## config.mk

```make
export PLATFORM = asap7
export DESIGN_NAME = mem_arbiter
export DESIGN_NICKNAME = d
export VERILOG_FILES = /design/src/rtl/mem_arbiter.sv
export SDC_FILE = /design/constraint.sdc
export NUM_CORES = 1
export LEC_CHECK = 0
export BUFFER_PORTS_ARGS = -buffer_cell BUFx2_ASAP7_75t_R
export CAP_MARGIN = 20
export CELL_PAD_IN_SITES_DETAIL_PLACEMENT = 0
export CELL_PAD_IN_SITES_GLOBAL_PLACEMENT = 1
export CORE_MARGIN = 0.5
export CORE_UTILIZATION = 40
export CORNER = WC
export CTS_BUF_LIST = BUFx8_ASAP7_75t_R
export DETAILED_ROUTE_END_ITERATION = 7
export PLACE_DENSITY = 0.9
export SYNTH_ARGS = -nofsm -noshare
export SYNTH_HDL_FRONTEND = slang
export SYNTH_SLANG_ARGS = --single-unit
```

## constraint.sdc

```tcl
# times in ps, capacitances in fF
create_clock -name clk -period 630 [get_ports clk]
set_clock_uncertainty 20 [all_clocks]
set_input_delay 126 -clock clk [delete_from_list [all_inputs] [get_ports clk]]
set_output_delay 126 -clock clk [all_outputs]
set_load 1 [all_outputs]
```

## src/rtl/mem_arbiter.sv

```systemverilog
// Two-requester arbiter sharing one fixed-latency single-port memory between
// instruction fetch and load/store; data has fixed priority over fetch.
module mem_arbiter #(
    parameter int READ_LAT = 1,
    parameter int MASK_W   = 16
) (
    input  logic              clk,
    input  logic              reset,
    input  logic              if_req,
    input  logic [31:0]       if_addr,
    output logic              if_ack,
    output logic [31:0]       if_rdata,
    input  logic              d_req,
    input  logic              d_we,
    input  logic [31:0]       d_addr,
    input  logic [31:0]       d_wdata,
    input  logic [MASK_W-1:0] d_mask,
    output logic              d_ack,
    output logic [31:0]       d_rdata,
    output logic              mem_en,
    output logic              mem_we,
    output logic [31:0]       mem_addr,
    output logic [31:0]       mem_wdata,
    output logic [MASK_W-1:0] mem_mask,
    input  logic [31:0]       mem_rdata,
    output logic [31:0]       stall_cnt
);

    typedef enum logic [1:0] {
        ST_IDLE  = 2'd0,
        ST_ISSUE = 2'd1,
        ST_WAIT  = 2'd2
    } state_t;

    localparam logic [2:0] LAT = 3'(READ_LAT);

    state_t              r_state;
    logic                r_gnt_d;
    logic [2:0]          r_cnt;
    logic                r_mem_en;
    logic                r_mem_we;
    logic [31:0]         r_mem_addr;
    logic [31:0]         r_mem_wdata;
    logic [MASK_W-1:0]   r_mem_mask;
    logic                r_if_ack;
    logic                r_d_ack;
    logic [31:0]         r_if_rdata;
    logic [31:0]         r_d_rdata;
    logic [31:0]         r_stall_cnt;

    logic                w_srv_d;
    logic                w_srv_if;
    logic                w_stall;

    // Which requester is being served this cycle; in IDLE this is the grant about to be made.
    always_comb begin
        w_srv_d  = 1'b0;
        w_srv_if = 1'b0;
        if (r_state == ST_IDLE) begin
            w_srv_d  = d_req;
            w_srv_if = if_req & ~d_req;
        end else begin
            w_srv_d  = r_gnt_d;
            w_srv_if = ~r_gnt_d;
        end
    end

    assign w_stall = (if_req & ~w_srv_if) | (d_req & ~w_srv_d);

    // Arbitration FSM with registered memory strobes, acks, read-data holds and stall counter.
    always_ff @(posedge clk) begin
        if (reset) begin
            r_state     <= ST_IDLE;
            r_gnt_d     <= 1'b0;
            r_cnt       <= 3'd0;
            r_mem_en    <= 1'b0;
            r_mem_we    <= 1'b0;
            r_mem_addr  <= 32'd0;
            r_mem_wdata <= 32'd0;
            r_mem_mask  <= '0;
            r_if_ack    <= 1'b0;
            r_d_ack     <= 1'b0;
            r_if_rdata  <= 32'd0;
            r_d_rdata   <= 32'd0;
            r_stall_cnt <= 32'd0;
        end else begin
            r_if_ack    <= 1'b0;
            r_d_ack     <= 1'b0;
            r_mem_en    <= 1'b0;
            r_mem_we    <= 1'b0;
            r_mem_wdata <= 32'd0;
            r_mem_mask  <= '0;
            if (r_if_ack) begin
                r_if_rdata <= mem_rdata;
            end
            if (r_d_ack) begin
                r_d_rdata <= mem_rdata;
            end
            if (w_stall) begin
                r_stall_cnt <= r_stall_cnt + 32'd1;
            end
            case (r_state)
                ST_IDLE: begin
                    if (d_req) begin
                        r_gnt_d     <= 1'b1;
                        r_mem_en    <= 1'b1;
                        r_mem_we    <= d_we;
                        r_mem_addr  <= d_addr;
                        r_mem_wdata <= d_wdata;
                        r_mem_mask  <= d_mask;
                        // A store commits in its issue cycle, so its ack lines up with mem_en.
                        r_d_ack     <= d_we;
                        r_state     <= ST_ISSUE;
                    end else if (if_req) begin
                        r_gnt_d     <= 1'b0;
                        r_mem_en    <= 1'b1;
                        r_mem_addr  <= if_addr;
                        r_state     <= ST_ISSUE;
                    end else begin
                        r_state     <= ST_IDLE;
                    end
                end
                ST_ISSUE: begin
                    if (r_mem_we) begin
                        r_state <= ST_IDLE;
                    end else begin
                        r_cnt   <= LAT;
                        if (LAT == 3'd1) begin
                            r_d_ack  <= r_gnt_d;
                            r_if_ack <= ~r_gnt_d;
                        end
                        r_state <= ST_WAIT;
                    end
                end
                ST_WAIT: begin
                    // Ack is registered one cycle early so it coincides with the final count.
                    r_cnt <= r_cnt - 3'd1;
                    if (r_cnt == 3'd2) begin
                        r_d_ack  <= r_gnt_d;
                        r_if_ack <= ~r_gnt_d;
                    end
                    if (r_cnt <= 3'd1) begin
                        r_state <= ST_IDLE;
                    end else begin
                        r_state <= ST_WAIT;
                    end
                end
                default: begin
                    r_state <= ST_IDLE;
                end
            endcase
        end
    end

    assign if_ack    = r_if_ack;
    assign d_ack     = r_d_ack;
    assign if_rdata  = r_if_ack ? mem_rdata : r_if_rdata;
    assign d_rdata   = r_d_ack  ? mem_rdata : r_d_rdata;
    assign mem_en    = r_mem_en;
    assign mem_we    = r_mem_we;
    assign mem_addr  = r_mem_addr;
    assign mem_wdata = r_mem_wdata;
    assign mem_mask  = r_mem_mask;
    assign stall_cnt = r_stall_cnt;

endmodule
```

# Word level (Yosys, flattened, before mapping)
# Cells that the tools add are included.
# classes
n_addsub	2
n_lt_le_gt_ge	1
n_eq_ne	4
mux	24
bitwise	9
n_reduce_logical	7
# op_table
cell	n
two-way mux 32 bit	4
adder 32 x 1 -> 32 bit, second input constant	1
two-way mux 1 bit	13
case mux 2 bit (3 select lines)	1
case mux 3 bit (2 select lines)	1
inverter 1 bit	5
two-way mux 2 bit	2
AND reduction 2 bit	2
nonzero test 2 bit	2
bitwise AND 1 bit	3
== test 3 x 2 -> 1 bit, second input constant	1
less-or-equal comparator 3 x 1 -> 1 bit, second input constant	1
two-way mux 3 bit	1
case mux 1 bit (3 select lines)	1
OR reduction 3 bit	1
subtractor 3 x 1 -> 3 bit, second input constant	1
== test 2 x 1 -> 1 bit, second input constant	1
== test 2 bit, second input constant	1
zero test 2 bit	1
inequality test 2 bit, second input constant	1
case mux 1 bit (2 select lines)	1
OR reduction 2 bit	1
OR 1 bit	1
# totals
regBits	186
in_bits	149
out_inout_bits	180

# Logic depth before layout (Yosys ltp)
# Gate-level depths: netlist (run 1).
# logic_depth
word_depth	6
depth_mapped	7

# Worst setup path before layout (run 1)
# No wires, ideal clock.
# synth_path
kind	input to register
from	input port d_req
to	register r_stall_cnt[31] (netlist: stall_cnt[31])
setup_time_ps	29.9
arrival_ps	441.6
t_required_ps	580.1
slack_ps	138.5
path_stages	6
path_cell_list	BUFx2 > AND2x2 > AOI221x1 > OR4x1 > OR5x1 > OAI21x1
# synth_via
elab_chain_cells	6
word_cells_on_any_way	9
# synth_rtl
item	line_no	rtl
start: declaration	13	input logic d_req,
inverter 1 bit (no line)	-	
bitwise AND 1 bit	61	w_srv_if = if_req & ~d_req;
two-way mux 1 bit	59	if (r_state == ST_IDLE) begin
inverter 1 bit	68	assign w_stall = (if_req & ~w_srv_if) | (d_req & ~w_srv_d);
bitwise AND 1 bit	68	
OR 1 bit *	68	
end signal: assignment	100	r_stall_cnt <= r_stall_cnt + 32'd1;
end: declaration	49	logic [31:0] r_stall_cnt;
# Every way passes the cells marked *; elsewhere a longest branch is shown, timed or not.
# A chain may end at the register's enable or synchronous reset.

# Final worst setup path (run 1)
# layout_path
from	register r_if_ack (netlist: if_ack)
to	output port if_rdata[9]
# layout_via
elab_chain_cells	1
# layout_rtl
item	line_no	rtl
start: declaration	45	logic r_if_ack;
start signal: assignment	130	r_if_ack <= ~r_gnt_d;
start signal: assignment	140	r_if_ack <= ~r_gnt_d;
two-way mux 32 bit	-	
end: declaration	12	output logic [31:0] if_rdata,
# Every way passes these cells.

==> summary.txt, run 1 <==
Outcome
  • Run status: completed

Clocking
  • Clock sink total: 186
  • CTS buffer count: 17
  • Hold Buf Count CTS: 0
  • Max Buffers Root-to-Sink: 2
  • Skew-Pair Late Insertion Delay: 96 ps
  • # resized after CTS: 0
  • Clock root buffer: BUFx8
  • Post-CTS Setup Bufs: 0
  • Worst-path clk slew: about 31 ps
  • CTS tree: built
  • H-tree depth: 4

Synth
  • Unique masters post-synth: 39
  • Sequential cell area fraction in the yosys report: 0.4525
  • Post-synthesis cell count: approximately 900
  • Synth Cell Area: approximately 120 um^2
  • Synth top area cells: DFFHQNx1 45%, AND2x2 9.3%, NAND2x1 7.5%
  • Most instantiated cells after synthesis: 186 x DFFHQNx1, 157 x INVx1, 128 x AND2x2, 103 x NAND2x1, 77 x OAI21x1
  • Ys Warns: 1
  • Synth Flop Type: DFFHQNx1
  • Yosys reg bits: 186
  • Count leader, synth: DFFHQNx1
  • Post-synth top area cell: DFFHQNx1
  • Syn_nets: between 1000 and 1500
  • Synth Area per Inst: about 0.13 um^2
  • Post-synth top area share: 0.4525
  • Post-synthesis async set-or-reset flop share: 0

Finish
  • Area of the multi-input gates: about 54 um^2
  • Register area: 54.24 um^2
  • Share of cells above drive strength 1: 0.4706
  • Layout fillers: 1495
  • Antenna diode count: 0
  • Area Growth Syn to Fin: 25.28%
  • Layout net count: ~1400
  • Design Area, Final: approximately 150 um^2

Route
  • Pre-antenna DRT Iters: 4
  • Vias: roughly 8600
  • DR vias/cell: 6.371
  • WL M4: roughly 300 um
  • M2 Routed Length: ~1000 um
  • Final wirelength: approximately 2500 um
  • Wire length per cell: between 1.5 and 2 um
  • Post-route ant nets: 0
  • DRC: 0
  • Routed wl M3: between 1000 and 1500 um
  • Initial drt markers: 228

Placement
  • DP Area: 143.8 um^2
  • PortBufs: 328
  • Final HPWL from detailed placement: 1942 um
  • GPL Wtd Cong: 0.5682

GRT
  • Largest net degree at the start of global routing: 74
  • Vias in the first global route: about 8100
  • Grt total ovfl: 0
  • First-pass GRT wire length: 4047 um
  • Total GRT Usage: 0.09269

Die
  • Die area: around 340 um^2
  • Initial Util: 0.4091
  • I/O pins: roughly 330
  • FP Rows: 63
  • Die Y: 18.31 um
  • Core area: slightly below 300 um^2
  • Die W: 18.31 um

Setup path
  • Worst-path cell chain: INVx4 > BUFx6f > NAND2x1 > OAI21x1 > BUFx2
  • Max incr delay on CP: approximately 94 ps
  • Worst Path Required: a little under 500 ps
  • CP max-delay cell: DFFHQNx1
  • CP Launch Type: flop
  • Worst endpoint data arrival time: approximately 430 ps
  • Reg2Reg Setup Slack: about 110 ps
  • Critical path peak fanout: 34
  • Critical path type: reg -> out
  • Worst setup EP type: output port

Timing
  • Setup tns final: 0 ps
  • Final-report hold violation count: 0
  • Worst-Margin Slew: between 200 and 250 ps
  • Max Slew Vio Count: 0
  • RSZ-0062 raised after global routing: no
  • Setup violations, final: 0
  • Highest clock rate: 1730 MHz
  • Period utilization: 0.9176
  • Max-slew headroom: 0.2319
  • Final min period: between 500 and 600 ps

Power
  • P_leak: around 2000 nW
  • Pwr Density: roughly 4000 nW/um^2
  • Sw Pwr: about 0.17 mW
  • IR drop worst, VDD: roughly 0.0021 V
  • Logic pwr share: 0.151
  • Pint: between 0.4 and 0.5 mW
  • Switching Fraction: 0.2819
  • Sequential share of power: 0.506
  • Clock Power Share: 0.343

Hold path
  • Hold WC Path Type: in -> reg

Run
  • Max_cap viols: 0
-- layout by cell type, fill, tap and decap left out, types with 4 or more instances in the layout --
master and n:
BUFx2 329, DFFHQNx1 186, INVx1 154, AND2x2 128
NAND2x1 103, OAI21x1 77, OA211x2 39, AOI211x1 33
OR3x1 24, BUFx8 17, OR4x1 16, AND3x1 13
AO21x1 10, AOI21x1 9, OA21x2 8, OR2x2 7
XNOR2x2 7, AND4x1 6, OR5x1 5, NOR2x1 5
NOR3x1 4, BUFx3 4, BUFx6f 4
-- per-stage QoR --
stage | cells | power [mW] | setup slack [ps] | hold WS, ps | utilization
floorplan | 917 | 0.3670 | 138.5 | 62.08 | -
global placement | 1320 | 0.4014 | 100.3 | 65.13 | 0.4908
detailed placement | 1320 | 0.4019 | 96.53 | 64.73 | 0.4908
CTS | 1352 | 0.5990 | 50.10 | 35.39 | 0.5125
global route | 1352 | 0.6127 | 32.10 | 31.16 | 0.5125
finish | 1352 | 0.5951 | 51.94 | 39.49 | 0.5125
-- critical path, delay by kind of cell (launching register included) --
family                 cells  cell delay, ps
flip-flops                 1              94
buffers and inverters      3             182
AO/OA/AOI/OAI              1              18
AND/OR/NAND/NOR            1              25
-- registers in the layout (all words and copies together) (netlist names) --
signal / count
d_ack: 1
if_ack: 1
mem_addr: 32
mem_en: 1
mem_mask: 16
mem_wdata: 32
mem_we: 1
r_cnt: 3
r_d_rdata: 32
r_gnt_d: 1
r_if_rdata: 32
r_state: 2
stall_cnt: 32
-- cell families after synthesis --
family | synth area share
and+or+nand+nor | 0.2399
buffers and inverters | 0.09889
DFF | 0.4525
AOI/OAI and AO/OA | 0.1966
xor gates and xnor gates | 0.01216
-- metal layers --
layer,track usage,share of wire,vias to the layer above
M6,0,0,0
M7,0,0,-
M4,0.05042,0.12,163
M3,0.1628,0.43,544
M1,-,-,3509
M2,0.2117,0.40,4398
M5,0.03441,0.053,0
-- final cells by class --
class,count,area share
clock buffers,17,0.01981
clock inverters,15,0.02243
inverters,159,0.04729
multi-input cells,511,0.3581
flip-flops and latches,186,0.3612
well taps,126,0.02447
repair buffers,338,0.1667
-- final timing paths --
path / to / start / cells after the start
setup / recovery: if_rdata[9] / if_ack$_SDFF_PP0_ / 5
hold / removal: mem_mask[4]$_SDFF_PP0_ / d_mask[4] / 2
setup reg to reg: stall_cnt[20]$_SDFFE_PP0P_ / stall_cnt[7]$_SDFFE_PP0P_ / 5
hold reg to reg: mem_addr[24]$_SDFFE_PP0P_ / mem_addr[24]$_SDFFE_PP0P_ / 1
-- power groups by stage --
stage          Clock (mW)  Sequential [mW]  Combinational (mW)
6_report            0.204            0.301              0.0898
5_1_grt             0.216            0.302              0.0953
4_1_cts             0.207            0.301              0.0908
3_5_place_dp            0            0.311              0.0905
3_3_place_gp            0            0.311              0.0900
2_1_floorplan           0            0.310              0.0571
Note: power is estimated with default switching activity, not from simulation.
==> run 2: changes to the inputs <==
Settings changed: ABC_AREA set to 1.
==> run 2 against run 1 <==
  * Clock power fell by 3%
  * Sequential cell count is the same
  * Largest power group unchanged
  * Die area increased by 2.2%
  * First-iteration DRC count decreased by 35%
  * Hold slack got worse by 7.8 ps
  * Maximum frequency barely moved
==> summary.txt, run 2 <==
Route
  • Post-route ant nets: 0 (unchanged)
  • Pre-antenna DRT Iters: 3 (-1)
  • DR vias/cell: 6.254 (-1.8%)
  • Wire length per cell: 1.809 um (-3.0%)
  • Initial drt markers: 149 (-35%)
  • Final wirelength: 2565 um (+1.7%)
  • Vias: 8868 (+2.9%)
  • DRC: 0 (unchanged)

Finish
  • Area of the multi-input gates: 57.46 um^2 (+6.9%)
  • Area Growth Syn to Fin: 23.95%
  • Register area: 54.24 um^2 (unchanged)
  • Antenna diode count: 0 (unchanged)
  • Layout net count: 1426 (+4.7%)
  • Most frequent cells in the layout: 332 x BUFx2, 186 x DFFHQNx1, 131 x INVx1
  • Layout fillers: 1603 (+7.2%)
  • Fin util: 0.5044 (-0.008063)
  • Share of cells above drive strength 1: 0.4581 (-0.01250)
  • Most common cell after layout, fill and taps aside: BUFx2

Die
  • Die Y: 18.51 um (+1.1%)
  • Core area: 301.4 um^2 (+2.9%)
  • Initial Util: 0.4069 (-0.002139)
  • FP Rows: 64 (+1.6%)
  • I/O pins: 329 (unchanged)
  • Die W: 18.51 um (+1.1%)
  • Die area: 342.6 um^2 (+2.2%)

Clocking
  • Post-CTS Setup Bufs: 0 (unchanged)
  • Clock root buffer: BUFx8
  • CTS buffer count: 17 (unchanged)
  • # resized after CTS: 0 (unchanged)
  • Worst-path clk slew: 32 ps (about the same)
  • Clock sink total: 186 (unchanged)
  • Skew-Pair Late Insertion Delay: 96 ps (about the same)
  • Hold Buf Count CTS: 0 (unchanged)
  • H-tree depth: 4 (unchanged)
  • Max Buffers Root-to-Sink: 2 (unchanged)
  • CTS tree: built

Power
  • IR drop worst, VDD: 0.001524 V (-28%)
  • Sw Pwr: 0.1570 mW (-6.4%)
  • Sequential share of power: 0.504 (-0.002)
  • Pwr Density: 3899 nW/um^2 (-1.6%)
  • Switching Fraction: 0.2648 (-0.01713)
  • Logic pwr share: 0.164 (+0.013)
  • Clock Power Share: 0.332 (-0.011)
  • Total power: 0.5928 mW (-0.38%)
  • Pint: 0.4338 mW (+2.0%)
  • P_leak: 2036 nW (+0.18%)

Setup path
  • Worst setup EP type: output port
  • Worst Path Required: 484 ps (about the same)
  • Worst endpoint data arrival time: 433 ps (about the same)
  • Critical path type: reg -> out
  • Critical path peak fanout: 20 (-41%)
  • CP Launch Type: flop
  • Worst-path cell chain: INVx3 > BUFx2 > NOR2x1 > AO21x1 > BUFx2
  • CP max-delay cell: DFFHQNx1
  • Max incr delay on CP: 88 ps (-6 ps)
  • CP dominant cell by count: BUFx2

Timing
  • Setup tns final: 0 ps (unchanged)
  • Highest clock rate: 1728 MHz (about the same)
  • Period utilization: 0.9184 (about the same)
  • Max Slew Vio Count: 0 (unchanged)
  • Max-slew headroom: 0.2748 (+0.04287)
  • Setup violations, final: 0 (unchanged)
  • Final-report hold violation count: 0 (unchanged)
  • Worst-Margin Slew: 232.1 ps (-13.72 ps)
  • RSZ-0062 raised after global routing: no
  • Final min period: 578.6 ps (+0.5430 ps)
  • Fin Hold WS: 31.71 ps (-7.782 ps)

Placement
  • GPL Wtd Cong: 0.5582 (-1.8%)
  • PortBufs: 328 (unchanged)
  • Final HPWL from detailed placement: 1967 um (+1.3%)

Synth
  • Synth top area cells: DFFHQNx1 44%, NOR2x1 9.1%, AND2x2 7.6%
  • Syn_nets: 1128 (+5.8%)
  • Synth Flop Type: DFFHQNx1
  • Post-synthesis async set-or-reset flop share: 0 (unchanged)
  • Post-synth top area share: 0.4422 (-0.01027)
  • Post-synth top area cell: DFFHQNx1
  • Unique masters post-synth: 29 (-26%)
  • Sequential cell area fraction in the yosys report: 0.4422 (-0.01027)
  • Most instantiated cells after synthesis: 186 x DFFHQNx1, 135 x INVx1, 127 x NOR2x1, 107 x AND2x2, 101 x AO21x1
  • Synth Area per Inst: 0.1253 um^2 (-4.2%)
  • Yosys reg bits: 186 (unchanged)
  • Synth Cell Area: 122.6 um^2 (+2.3%)
  • Count leader, synth: DFFHQNx1
  • Post-synthesis cell count: 979 (+6.8%)
  • Ys Warns: 1 (unchanged)

GRT
  • Vias in the first global route: 8495 (+5.1%)
  • Largest net degree at the start of global routing: 66 (-11%)
  • First-pass GRT wire length: 4037 um (-0.25%)
  • Total GRT Usage: 0.09120 (-0.001487)
  • Grt total ovfl: 0 (unchanged)

Outcome
  • Run status: completed

Hold path
  • Hold WC Path Type: in -> reg

Run
  • Max_cap viols: 0 (unchanged)
run 2: cell types whose count changed in the layout (fill, tap and decap cells not counted), moves of 37 or more:
cell / delta
NOR2x1: +122
AND3x1: +43
OA21x2: +64
AO21x1: +90
OA211x2: -37
NAND2x1: -67
OAI21x1: -57
run 2: power by group through the flow:
| stage | Combinational (mW) | Clock (mW) | Sequential (mW) |
|---|---|---|---|
| after global placement | 0.0973 | 0 | 0.309 |
| after global routing | 0.103 | 0.207 | 0.299 |
| after detailed placement | 0.0976 | 0 | 0.309 |
| after CTS | 0.0980 | 0.199 | 0.299 |
| final | 0.0972 | 0.197 | 0.299 |
| after floorplan | 0.0657 | 0 | 0.308 |
run 2: area by class of cell:
type / count / share of cell area
Tap cell: 128 / 0.02455
Clock buffer: 19 / 0.02187
Inverter: 139 / 0.04143
Multi-Input combinational cell: 594 / 0.3780
Sequential cell: 186 / 0.3568
Timing Repair Buffer: 339 / 0.1648
Clock inverter: 13 / 0.01266
run 2: cells by family (layout without fill, tap and decap cells):
group | Yosys count | after routing | synth area share
compound gates | 209 | 209 | 0.1669
xor+xnor | 2 | 2 | 0.002615
buf+inv | 199 | 510 | 0.08940
flops | 186 | 186 | 0.4422
simple gates | 383 | 383 | 0.2989
run 2: stage by stage:
step,cells,cell area (um^2),worst slack [ps]
2_1_floorplan,979,122.6,238.4
3_3_place_gp,1386,146.8,107.5
3_5_place_dp,1386,146.8,103.8
4_1_cts,1418,152.0,50.21
5_1_grt,1418,152.0,26.35
6_report,1418,152.0,51.40
run 2: worst paths after layout:
path	from	to	slack [ps]	cells after the start
setup / recovery	if_ack$_SDFF_PP0_	if_rdata[19]	51	5
hold / removal	d_wdata[1]	mem_wdata[1]$_SDFF_PP0_	32	2
setup reg to reg	r_state[0]$_SDFF_PP0_	stall_cnt[30]$_SDFFE_PP0P_	149	7
hold reg to reg	stall_cnt[2]$_SDFFE_PP0P_	stall_cnt[2]$_SDFFE_PP0P_	76	1
run 2: per-layer routing:
metal | GRT usage | vias up | routed length, um
M1 | - | 3650 | -
M2 | 0.2054 | 4478 | 1019
M3 | 0.1627 | 541 | 1089
M4 | 0.04583 | 199 | 296
M5 | 0.03736 | 0 | 159
M6 | 0 | 0 | 0
M7 | 0 | - | 0
run 2: worst max-delay path, delay by kind of cell (launching register included):
family | cells | cell delay (ps)
AND/OR/NAND/NOR | 1 | 29
flip-flops | 1 | 88
AO/OA/AOI/OAI | 1 | 43
buffers and inverters | 3 | 173
